===== config.mk =====
export PLATFORM = asap7
export DESIGN_NAME = divisor_dispatcher
export DESIGN_NICKNAME = d
export VERILOG_FILES = /design/src/rtl/divisor_dispatcher.sv
export SDC_FILE = /design/constraint.sdc
export NUM_CORES = 1
export LEC_CHECK = 0
export BUFFER_PORTS_ARGS = -buffer_cell BUFx2_ASAP7_75t_R
export CORE_UTILIZATION = 63
export CORNER = TC
export CTS_CLUSTER_DIAMETER = 30
export DETAILED_ROUTE_END_ITERATION = 7
export HOLD_SLACK_MARGIN = 10.0
export PLACE_DENSITY = 0.89
export REMOVE_ABC_BUFFERS = 1
export SLEW_MARGIN = 20
export SYNTH_ARGS = -nofsm -noshare
export SYNTH_HDL_FRONTEND = slang
export SYNTH_SLANG_ARGS = --single-unit

===== constraint.sdc =====
# times in ps, capacitances in fF
create_clock -name CLK -period 645 [get_ports CLK]
set_input_delay 0 -clock CLK [delete_from_list [all_inputs] [get_ports CLK]]
set_output_delay 0 -clock CLK [all_outputs]
set_load 5 [all_outputs]

===== src/rtl/divisor_dispatcher.sv =====
// Operand dispatcher for the algorithmic divider.
// Buffers numerator/denominator pairs in a small FIFO and issues them one
// at a time to the divider. It returns quotient/remainder over valid/ready.
// A zero denominator is resolved locally and never reaches the divider.
`timescale 1ns/1ps
module divisor_dispatcher #(
  parameter int tamanyo = 32,
  parameter int DEPTH   = 4
) (
  input  logic               CLK,
  input  logic               RSTa,
  input  logic               in_valid,
  output logic               in_ready,
  input  logic [tamanyo-1:0] in_num,
  input  logic [tamanyo-1:0] in_den,
  output logic               div_start,
  output logic [tamanyo-1:0] div_num,
  output logic [tamanyo-1:0] div_den,
  input  logic               div_done,
  input  logic [tamanyo-1:0] div_coc,
  input  logic [tamanyo-1:0] div_res,
  output logic               out_valid,
  input  logic               out_ready,
  output logic [tamanyo-1:0] out_coc,
  output logic [tamanyo-1:0] out_res,
  output logic               out_divzero,
  output logic               busy
);

  localparam int AW = $clog2(DEPTH);
  localparam int CW = AW + 1;
  localparam logic [CW-1:0] FULL_CNT = CW'(DEPTH);

  typedef enum logic [1:0] {
    IDLE  = 2'd0,
    ISSUE = 2'd1,
    WAIT  = 2'd2,
    HOLD  = 2'd3
  } state_t;

  state_t state, state_nxt;

  logic [tamanyo-1:0] fifo_num [DEPTH];
  logic [tamanyo-1:0] fifo_den [DEPTH];
  logic [AW-1:0]      wr_ptr, rd_ptr;
  logic [CW-1:0]      count, count_nxt;
  logic               done_q;
  logic               push, pop, capture;
  logic               head_zero;
  logic [tamanyo-1:0] head_num, head_den;

  // No pass-through: a full FIFO refuses even if a pop happens this cycle.
  assign in_ready  = (count != FULL_CNT);
  assign push      = in_valid & in_ready;
  assign head_num  = fifo_num[rd_ptr];
  assign head_den  = fifo_den[rd_ptr];
  assign head_zero = (head_den == '0);
  assign count_nxt = count + CW'(push) - CW'(pop);

  // FIFO storage: payload only, no reset needed.
  always_ff @(posedge CLK) begin
    if (push) begin
      fifo_num[wr_ptr] <= in_num;
      fifo_den[wr_ptr] <= in_den;
    end
  end

  // FIFO pointers and occupancy; pointers wrap naturally (DEPTH is 2^n).
  always_ff @(posedge CLK or posedge RSTa) begin
    if (RSTa) begin
      wr_ptr <= '0;
      rd_ptr <= '0;
      count  <= '0;
    end else begin
      if (push) wr_ptr <= wr_ptr + AW'(1);
      if (pop)  rd_ptr <= rd_ptr + AW'(1);
      count <= count_nxt;
    end
  end

  // FSM state register.
  always_ff @(posedge CLK or posedge RSTa) begin
    if (RSTa) state <= IDLE;
    else      state <= state_nxt;
  end

  // FSM next-state logic; Done is edge-detected so a level left high by
  // the previous operation is never mistaken for the current result.
  always_comb begin
    state_nxt = state;
    unique case (state)
      IDLE:    if (count != '0) state_nxt = head_zero ? HOLD : ISSUE;
      ISSUE:   state_nxt = WAIT;
      WAIT:    if (div_done && !done_q) state_nxt = HOLD;
      HOLD:    if (out_ready) state_nxt = IDLE;
      default: state_nxt = IDLE;
    endcase
  end

  // FSM output decode: FIFO pop and result capture strobes.
  always_comb begin
    pop     = 1'b0;
    capture = 1'b0;
    unique case (state)
      IDLE:    pop     = (count != '0);
      WAIT:    capture = div_done & ~done_q;
      default: ;
    endcase
  end

  // Registered control outputs, all derived from the next state.
  always_ff @(posedge CLK or posedge RSTa) begin
    if (RSTa) begin
      div_start <= 1'b0;
      out_valid <= 1'b0;
      busy      <= 1'b0;
      done_q    <= 1'b0;
    end else begin
      div_start <= (state_nxt == ISSUE);
      out_valid <= (state_nxt == HOLD);
      busy      <= (state_nxt != IDLE) || (count_nxt != '0);
      done_q    <= div_done;
    end
  end

  // Operand and result registers: operands are held from ISSUE through the
  // capture, and the result is held through HOLD until the transfer.
  always_ff @(posedge CLK or posedge RSTa) begin
    if (RSTa) begin
      div_num     <= '0;
      div_den     <= '0;
      out_coc     <= '0;
      out_res     <= '0;
      out_divzero <= 1'b0;
    end else begin
      if (pop && !head_zero) begin
        div_num <= head_num;
        div_den <= head_den;
      end
      if (pop && head_zero) begin
        out_coc     <= '1;
        out_res     <= head_num;
        out_divzero <= 1'b1;
      end else if (capture) begin
        out_coc     <= div_coc;
        out_res     <= div_res;
        out_divzero <= 1'b0;
      end
    end
  end

endmodule


==> impl_metrics.env, run 1 <==
export IMPL_wirelength_um=7350
export IMPL_ys_seq_elements=398
export IMPL_cts_buffers=46
export IMPL_start_kind="flip-flop"
export IMPL_multi_input_area_um2=113
export IMPL_crit_path_end_kind="flip-flop"
export IMPL_syn_area_um2=267
export IMPL_start_util_pct=64.2
export IMPL_synth_ff_type="DFFHQNx1"
export IMPL_worst_path_most_repeated_cell="OR4x1"
export IMPL_async_reset_ff_share_pct=35.7
export IMPL_cts_root_buf="BUFx4"
export IMPL_clock_skew_final_ps=7.95
export IMPL_hold_ws_ps=12.1
export IMPL_drt_wirelength_per_cell_um=2.23
export IMPL_fillers=1425
export IMPL_synth_most_common_cell="AO21x1"
export IMPL_diodes=0
export IMPL_slowest_delay_ps=68
export IMPL_final_seq_area_um2=128
export IMPL_netlist_instances=2057
export IMPL_combPwrFrac_pct=51.1
export IMPL_dpl_hpwl_um=3350
export IMPL_vias=23200
export IMPL_finalPower_mw=4.58
export IMPL_crit_arrival_ps=697
export IMPL_clock_latency_ps=105
export IMPL_leakagePower_nw=280
export IMPL_crit_type="reg -> reg"
export IMPL_crit_start="rd_ptr[0]"
export IMPL_crit_family="simple AND/OR/NAND/NOR gates"
export IMPL_ys_types=26
export IMPL_clock_sinks=398
export IMPL_first_pass_iters=4
export IMPL_seqPwrFrac_pct=35.3
export IMPL_finalHoldViolCount=0
export IMPL_nNetsFinal=3245
export IMPL_crit_fanout=89
export IMPL_cp_slowest_cell="DFFASRHQNx1"
export IMPL_viasPerCell=7.02
export IMPL_ant_nets=0
export IMPL_worst_ir_drop_vdd_uv=5830
export IMPL_period_needed_ps=615
export IMPL_synthTopCellsByCount="460 x AO21x1, 298 x NOR2x1, 272 x INVx1"
export IMPL_dr_wl_m4_um=1070
export IMPL_sw_frac_of_total_pct=36.9
export IMPL_power_density_mw_per_mm2=13000
export IMPL_yosysSeqAreaShare_pct=48.1
export IMPL_dpl_worst_slack_ps=111
export IMPL_grtUsageTotal_pct=14.6
export IMPL_ios=266
export IMPL_yosysTopAreaCell="DFFHQNx1"
export IMPL_cp_data_required_time_ps=728
export IMPL_routabilityCongestion=0.553
export IMPL_rows=75
export IMPL_drive_gt1_share_pct=45.2
export IMPL_syn_avg_cell_area_um2=0.130
export IMPL_place_area_um2=286
export IMPL_dieWidth_um=22.6
export IMPL_drt_m2_wl_um=2110
export IMPL_port_buffers=265
export IMPL_worst_pin_slew_ps=275
export IMPL_timing_rr_start="rd_ptr[0]"
export IMPL_dr_wl_m3_um=3880
export IMPL_p_int_mw=2.89
export IMPL_cts_setup_buffers=0
export IMPL_fmax_mhz=1630
export IMPL_overflow=0
export IMPL_cts_resized_gates=0
export IMPL_setup_tns_final_ps=0
export IMPL_synthTopCellsByArea="DFFHQNx1 28%, DFFASRHQNx1 20%, AO21x1 15%, NOR2x1 9.8%, INVx1 4.5%"
export IMPL_design_area_um2=353
export IMPL_coreArea_um2=416
export IMPL_drt_iter0_markers=565
export IMPL_cp_cell_sequence="BUFx10 > BUFx24 > OA211x2 > OR4x1 > OR4x1 > OR4x1 > NOR2x2 > BUFx6f > OR2x2"
export IMPL_clk_path_buf_depth=3
export IMPL_drc=0
export IMPL_cap_violations=0
export IMPL_crit_buf_inv=3
export IMPL_die_h_um=22.6
export IMPL_areaGrowthSynthToFinish_pct=32.2
export IMPL_fin_crit_sh_pct=95.3
export IMPL_die_area_um2=510
export IMPL_yosysTopAreaCellShare_pct=28.0
export IMPL_grt_max_degree=146
export IMPL_finalSetupViolations=0
export IMPL_relSlewSlack_pct=14.0
export IMPL_hold_path_class="in -> async"
export IMPL_outcome="completed"
export IMPL_pwr_share_clk_pct=13.6
export IMPL_cts_tree="done"
export IMPL_grt_setup_unrepaired="false"
export IMPL_synth_warnings=1
export IMPL_clk_pin_slew_ps=16
export IMPL_finalWorstSetupSlack_ps=30.5
export IMPL_cts_max_level=2
export IMPL_final_max_slew_viol_count=0
export IMPL_postCtsHoldBufs=518
export IMPL_p_sw_mw=1.69
export IMPL_grt_pass1_wl_um=9890
export IMPL_grt_pass1_vias=20600
cell usage in the layout (no fill, tap or decap), drive strengths merged:
cell	instances
OR4	16
AND2	67
OA211	90
OR5	3
NOR2	299
OA21	95
BUF	1098
AO21	460
AND4	1
AND3	6
TIEHI	142
DFFASRHQN	142
OR2	59
INV	273
FA	1
DFFHQN	256
OR3	36
XNOR2	7
NAND2	93
AOI21	4
worst register-to-register path, stage by stage, from the launching register on:
cell	delay, ps
DFFASRHQNx1	68
BUFx10	39
BUFx24	85
OA211x2	92
OR4x1	42
OR4x1	42
OR4x1	60
NOR2x2	18
BUFx6f	29
OR2x2	120
through the flow:
stage | std cells | utilization (%)
3_3_place_gp | 2485 | 68.9
4_1_cts | 3088 | 81.0
3_5_place_dp | 2485 | 68.9
6_report | 3298 | 84.9
2_1_floorplan | 2049 | -
5_1_grt | 3298 | 84.9
power groups by stage:
stage	logic [mW]	clock network (mW)	registers (mW)
floorplan	1.73	0	1.66
global placement	2.00	0	1.61
detailed placement	2.03	0	1.62
CTS	2.17	0.612	1.60
global route	2.41	0.643	1.63
finish	2.34	0.624	1.62
routing by layer:
layer,vias to the layer above,part of all wire [%],track usage [%]
M2,12000,29,31.4
M5,4,3.9,3.71
M7,-,0.082,0
M6,2,0,0
M3,2238,53,32.9
M1,8572,-,-
M4,293,15,3.05
sequential cells by signal, indices dropped and copies added, names as in the netlist, 2 cells and up:
name / flops
count: 3
div_den: 32
div_num: 32
fifo_den: 128
fifo_num: 128
out_coc: 32
out_res: 32
rd_ptr: 2
state: 2
wr_ptr: 2
cells by family after synthesis:
kind of cell,count (synthesis),synth area share [%]
other,1,0.0164
XOR/XNOR,7,0.421
buffers and inverters,421,9.34
AO/OA/AOI/OAI,649,22.8
AND/OR/NAND/NOR,580,19.2
flip-flops,398,48.1
adder cells (fa/ha/maj),1,0.0765
final timing paths:
kind / to / slack (ps) / cells past startpoint
worst max-delay path: out_coc[11] / 30 / 9
worst min-delay path: wr_ptr[1] / 12 / 7
worst max register to register: out_coc[11] / 30 / 9
worst min register to register: div_den[31] / 59 / 1
max in group asynchronous: div_num[5] / 565 / 7
min in group CLK: fifo_den[1][8] / 20 / 8
area by class of cell:
class,count,share of cell area (%)
repair buffers,1014,21.5
clock buffers,84,3.54
inverters,272,3.39
flip-flops and latches,398,36.4
multi-input cells,1237,32.2
tie cells,142,1.76
well taps,150,1.24
clock inverters,1,0.0289
Note: power is estimated with default switching activity, not from simulation.
==> run 2: changes to the inputs <==
==> constraint.sdc (replaced) <==
# times in ps, capacitances in fF
create_clock -name CLK -period 645 [get_ports CLK]
set_input_delay 64.5 -clock CLK [delete_from_list [all_inputs] [get_ports CLK]]
set_output_delay 64.5 -clock CLK [all_outputs]
set_load 5 [all_outputs]
==> run 2 against run 1 <==
The flow now finishes with violations (slew limit). Die area stayed put. Register-to-register slack worse by 23 ps. Sequential share of layout area is 4.9 points higher. Non-clock buffer count is 585 lower. Clock power is 4.6% lower. Power is 6.7% lower. Via count is 19% lower. Sequential cell count stayed put. Global-route usage is 2.0 points lower. Setup slack worse by 23 ps. Cell count is 18% lower. Critical path type unchanged.
==> impl_metrics.env, run 2 (synthesis gave the netlist of run 1 again) <==
export IMPL_outcome="finished with violations"
export IMPL_violations="slew limit"
export IMPL_clock_sinks=398
export IMPL_cts_buffers=46
export IMPL_finalWorstSetupSlack_ps=7.16
export IMPL_areaGrowthSynthToFinish_pct=16.5
export IMPL_die_h_um=22.6
export IMPL_start_util_pct=64.2
export IMPL_grt_setup_unrepaired="false"
export IMPL_dieWidth_um=22.6
export IMPL_routabilityCongestion=0.561
export IMPL_fmax_mhz=1570
export IMPL_fillers=2031
export IMPL_reg_top3="fifo_den x128, fifo_num x128"
export IMPL_clock_latency_ps=104
export IMPL_dp_cells=2486
export IMPL_cap_violations=0
export IMPL_die_area_um2=510
export IMPL_cts_max_level=2
export IMPL_finalHoldViolCount=0
export IMPL_clock_skew_final_ps=8.30
export IMPL_grtUsageTotal_pct=12.6
export IMPL_vias=18800
export IMPL_nNetsFinal=2660
export IMPL_r2r_cells=10
export IMPL_final_common_cell="AO21x1"
export IMPL_rows=75
export IMPL_viasPerCell=6.94
export IMPL_grt_pass1_wl_um=8540
export IMPL_drive_gt1_share_pct=32.7
export IMPL_ios=266
export IMPL_crit_arrival_ps=730
export IMPL_first_pass_iters=5
export IMPL_grt_pass1_vias=17700
export IMPL_relSlewSlack_pct=-0.138
export IMPL_most_common_layout_cells="460 x AO21x1, 418 x BUFx2, 298 x NOR2x1"
export IMPL_drt_wirelength_per_cell_um=1.99
export IMPL_leakagePower_nw=238
export IMPL_drt_iter0_markers=363
export IMPL_cts_root_buf="BUFx4"
export IMPL_final_max_slew_viol_count=5
export IMPL_fin_crit_sh_pct=98.9
export IMPL_coreArea_um2=416
export IMPL_power_density_mw_per_mm2=13700
export IMPL_hold_path_class="in -> reg"
export IMPL_design_area_um2=311
export IMPL_start_kind="flip-flop"
export IMPL_drc=0
export IMPL_period_needed_ps=638
export IMPL_crit_fanout=133
export IMPL_ant_nets=0
export IMPL_dpl_worst_slack_ps=90.8
export IMPL_dpl_hpwl_um=3410
export IMPL_worst_ir_drop_vdd_uv=5450
export IMPL_stdcell_count=2713
export IMPL_finalSetupViolations=0
export IMPL_clk_pin_slew_ps=16
export IMPL_hold_depth=4
export IMPL_diodes=0
export IMPL_place_area_um2=286
export IMPL_overflow=0
export IMPL_port_buffers=265
export IMPL_cp_data_required_time_ps=737
export IMPL_wirelength_um=5410
export IMPL_grt_max_degree=134
export IMPL_crit_type="reg -> reg"
export IMPL_worst_pin_slew_ps=320
export IMPL_cts_tree="done"
export IMPL_clk_path_buf_depth=3
export IMPL_crit_path_end_kind="flip-flop"
export IMPL_hold_ws_ps=18.2
run 2: final cells by class:
type / count / area (um^2) / area share (%)
Sequential cell: 398 / 128 / 41.3
Multi-Input combinational cell: 1237 / 113 / 36.5
Timing Repair Buffer: 429 / 34.0 / 10.9
Inverter: 272 / 12.0 / 3.85
Clock buffer: 82 / 12.0 / 3.85
Tie cell: 142 / 6.21 / 2.00
Tap cell: 150 / 4.37 / 1.41
Clock inverter: 3 / 0.467 / 0.150
run 2: repair_timing:
action                    4_1_cts  5_1_grt
gates resized for setup         0        0
hold buffers                  134        2
setup buffers                   0        0
hold endpoints to repair      323        2
run 2: metal layers:
| layer | track usage, % | wire, um |
|---|---|---|
| M7 | 0 | 0 |
| M6 | 0 | 0 |
| M5 | 3.27 | 187 |
| M4 | 3.37 | 692 |
| M3 | 26.7 | 2670 |
| M2 | 28.3 | 1860 |
run 2: power by group:
group          switching, mW  total (mW)  internal, mW  leakage (nW)
Combinational           1.06        2.08          1.02           138
Clock                  0.253       0.595         0.342          15.9
Sequential             0.229        1.60          1.37          84.3
run 2: worst paths after layout:
| kind | from | end | slack, ps |
|---|---|---|---|
| setup / recovery | rd_ptr[0] | out_res[28] | 7 |
| hold / removal | div_coc[6] | out_coc[6] | 18 |
| setup reg to reg | rd_ptr[0] | out_res[28] | 7 |
| hold reg to reg | div_den[29] | div_den[29] | 58 |
| max in group asynchronous | RSTa | out_res[4] | 446 |
| min in group asynchronous | RSTa | out_coc[6] | 24 |
run 2: stage by stage:
stage          total power, mW  setup TNS, ps  util, %
6_report                  4.27              0     74.8
5_1_grt                   4.41              0     74.8
4_1_cts                   4.25              0     74.2
3_5_place_dp              3.65              0     68.9
3_3_place_gp              3.61              0     68.9
2_1_floorplan             3.40        -138829        -
run 2: critical path, stage by stage (launching register included):
cell and delay, ps:
DFFASRHQNx1 70, BUFx10 48, OA211x2 88, OR4x1 43
OR5x1 44, OR4x1 55, BUFx3 45, BUFx16f 35
BUFx16f 29, OR3x1 37, OA21x2 18
==> run 3: changes to the inputs <==
- CORE_UTILIZATION: 63 -> 35
- PLACE_DENSITY: 0.89 -> 0.57
==> run 3 against run 2 <==
The run now ends clean. First-iteration DRC count grew 15%. Combinational power is essentially flat. Sequential power is essentially flat. Power shrank 1.1%. Non-clock buffer count shrank 8. Core utilization shrank 34 points.
==> impl_metrics.env, run 3 (synthesis gave the netlist of run 1 again) <==
export IMPL_leakagePower_nw=234
export IMPL_rows=101
export IMPL_final_common_cell="AO21x1"
export IMPL_crit_fanout=80
export IMPL_overflow=0
export IMPL_outcome="completed"
export IMPL_cts_tree="done"
export IMPL_port_buffers=265
export IMPL_hold_path_class="in -> reg"
export IMPL_design_area_um2=310
export IMPL_clock_sinks=398
export IMPL_vias=18500
export IMPL_routabilityCongestion=0.541
export IMPL_drt_iter0_markers=419
export IMPL_clk_path_buf_depth=3
export IMPL_power_density_mw_per_mm2=13600
export IMPL_crit_type="reg -> reg"
export IMPL_most_common_layout_cells="460 x AO21x1, 400 x BUFx2, 298 x NOR2x1"
export IMPL_drive_gt1_share_pct=31.3
export IMPL_finalSetupViolations=0
export IMPL_areaGrowthSynthToFinish_pct=16.0
export IMPL_r2r_cells=9
export IMPL_utilization_pct=41.2
export IMPL_clock_skew_final_ps=11.2
export IMPL_grt_use_m2_pct=19.9
export IMPL_grt_setup_unrepaired="false"
export IMPL_fillers=3758
export IMPL_timing_rr_start="rd_ptr[0]"
export IMPL_grtUsageTotal_pct=7.87
export IMPL_clock_latency_ps=96
export IMPL_cts_max_level=1
export IMPL_cap_violations=0
export IMPL_ios=266
export IMPL_wirelength_um=5920
export IMPL_first_pass_iters=4
export IMPL_diodes=0
export IMPL_coreArea_um2=751
export IMPL_dieWidth_um=29.6
export IMPL_drt_wirelength_per_cell_um=2.14
export IMPL_cts_setup_buffers=0
export IMPL_fmax_mhz=1610
export IMPL_grt_busiest_layer="M2"
export IMPL_finalHoldViolCount=0
export IMPL_drc=0
export IMPL_cts_buffers=24
export IMPL_crit_arrival_ps=695
export IMPL_period_needed_ps=622
export IMPL_worst_path_most_repeated_cell="OR4x1"
export IMPL_cts_root_buf="BUFx8"
export IMPL_clk_pin_slew_ps=17
export IMPL_start_util_pct=35.5
export IMPL_slowest_delay_ps=73
export IMPL_nNetsFinal=2630
export IMPL_grt_pass1_wl_um=8970
export IMPL_cts_resized_gates=0
export IMPL_die_h_um=29.6
export IMPL_cp_slowest_cell="OA211x2"
export IMPL_final_max_slew_viol_count=0
export IMPL_die_area_um2=877
export IMPL_ant_nets=0
export IMPL_fin_crit_sh_pct=96.4
export IMPL_worst_pin_slew_ps=293
export IMPL_worst_ir_drop_vdd_uv=3660
export IMPL_hold_path_startpoint="in_num[24]"
export IMPL_reg_top3="fifo_den x128, fifo_num x128"
export IMPL_grt_use_m3_pct=15.4
export IMPL_dpl_hpwl_um=3850
export IMPL_cp_cell_sequence="BUFx10 > BUFx24 > OA211x2 > OR4x1 > OR5x1 > OR4x1 > NAND2x2 > BUFx6f > OA21x2"
export IMPL_grt_m4_usage_pct=1.82
export IMPL_grt_pass1_vias=16700
export IMPL_r2r_end="div_num[9]"
export IMPL_postCtsHoldBufs=114
export IMPL_crit_path_end_kind="flip-flop"
export IMPL_hold_path_end="fifo_num[2][24]"
export IMPL_start_kind="flip-flop"
export IMPL_viasPerCell=6.68
export IMPL_r2r_slack_ps=23
export IMPL_grt_max_degree=149
export IMPL_place_area_um2=290
export IMPL_relSlewSlack_pct=8.53
export IMPL_cp_data_required_time_ps=718
export IMPL_hold_depth=3
-- run 3: changes by cell type in the layout (fill, tap and decap cells not counted), sizes merged --
cell,change
CKINVDC,-1
INV,+7
BUF,-55
-- run 3: per-layer routing --
metal  part of all wire [%]  wire (um)
M2                       43       2550
M3                       46       2710
M4                      8.4        500
M5                      2.7        162
M6                        0          0
M7                        0          0
-- run 3: worst max-delay path by stage --
stage	from	endpoint	slack, ps
finish	rd_ptr[0]	div_num[9]	23
global route	rd_ptr[0]	div_num[9]	31
CTS	rd_ptr[1]	div_num[10]	104
detailed placement	rd_ptr[1]	div_num[9]	114
global placement	rd_ptr[0]	div_num[20]	116
floorplan	rd_ptr[0]	div_num[0]	-946
-- run 3: metrics by stage --
stage	std cells	power, mW	TNS [ps]	setup WS (ps)	hold WS, ps
after floorplan	2049	3.40	-138829	-946	54.1
after global placement	2592	3.66	0	116	63.4
after detailed placement	2592	3.67	0	114	61.4
after CTS	2750	4.24	0	104	10.0
after global routing	2767	4.38	0	31.1	10.1
final	2767	4.22	0	23.1	14.4
-- run 3: cell type report --
type	count	area [um^2]	share of cell area [%]
sequential	398	128	41.5
multi-input combinational	1237	113	36.6
timing repair buffer	421	32.4	10.5
inverter	272	12.0	3.87
clock buffer	35	8.94	2.89
tap	253	7.38	2.38
tie	142	6.21	2.01
clock inverter	9	0.831	0.268
-- run 3: critical path, delay by kind of cell (launching register included) --
kind	cells	cell delay [ps]
and+or+nand+nor	4	202
DFF	1	60
buffers and inverters	3	133
AOI/OAI and AO/OA	2	111
-- run 3: power by group --
part / leakage, nW / internal [mW] / switching [mW] / total [mW]
Clock: 14.7 / 0.294 / 0.264 / 0.558
Combinational: 135 / 1.01 / 1.06 / 2.07
Sequential: 84.3 / 1.37 / 0.223 / 1.59
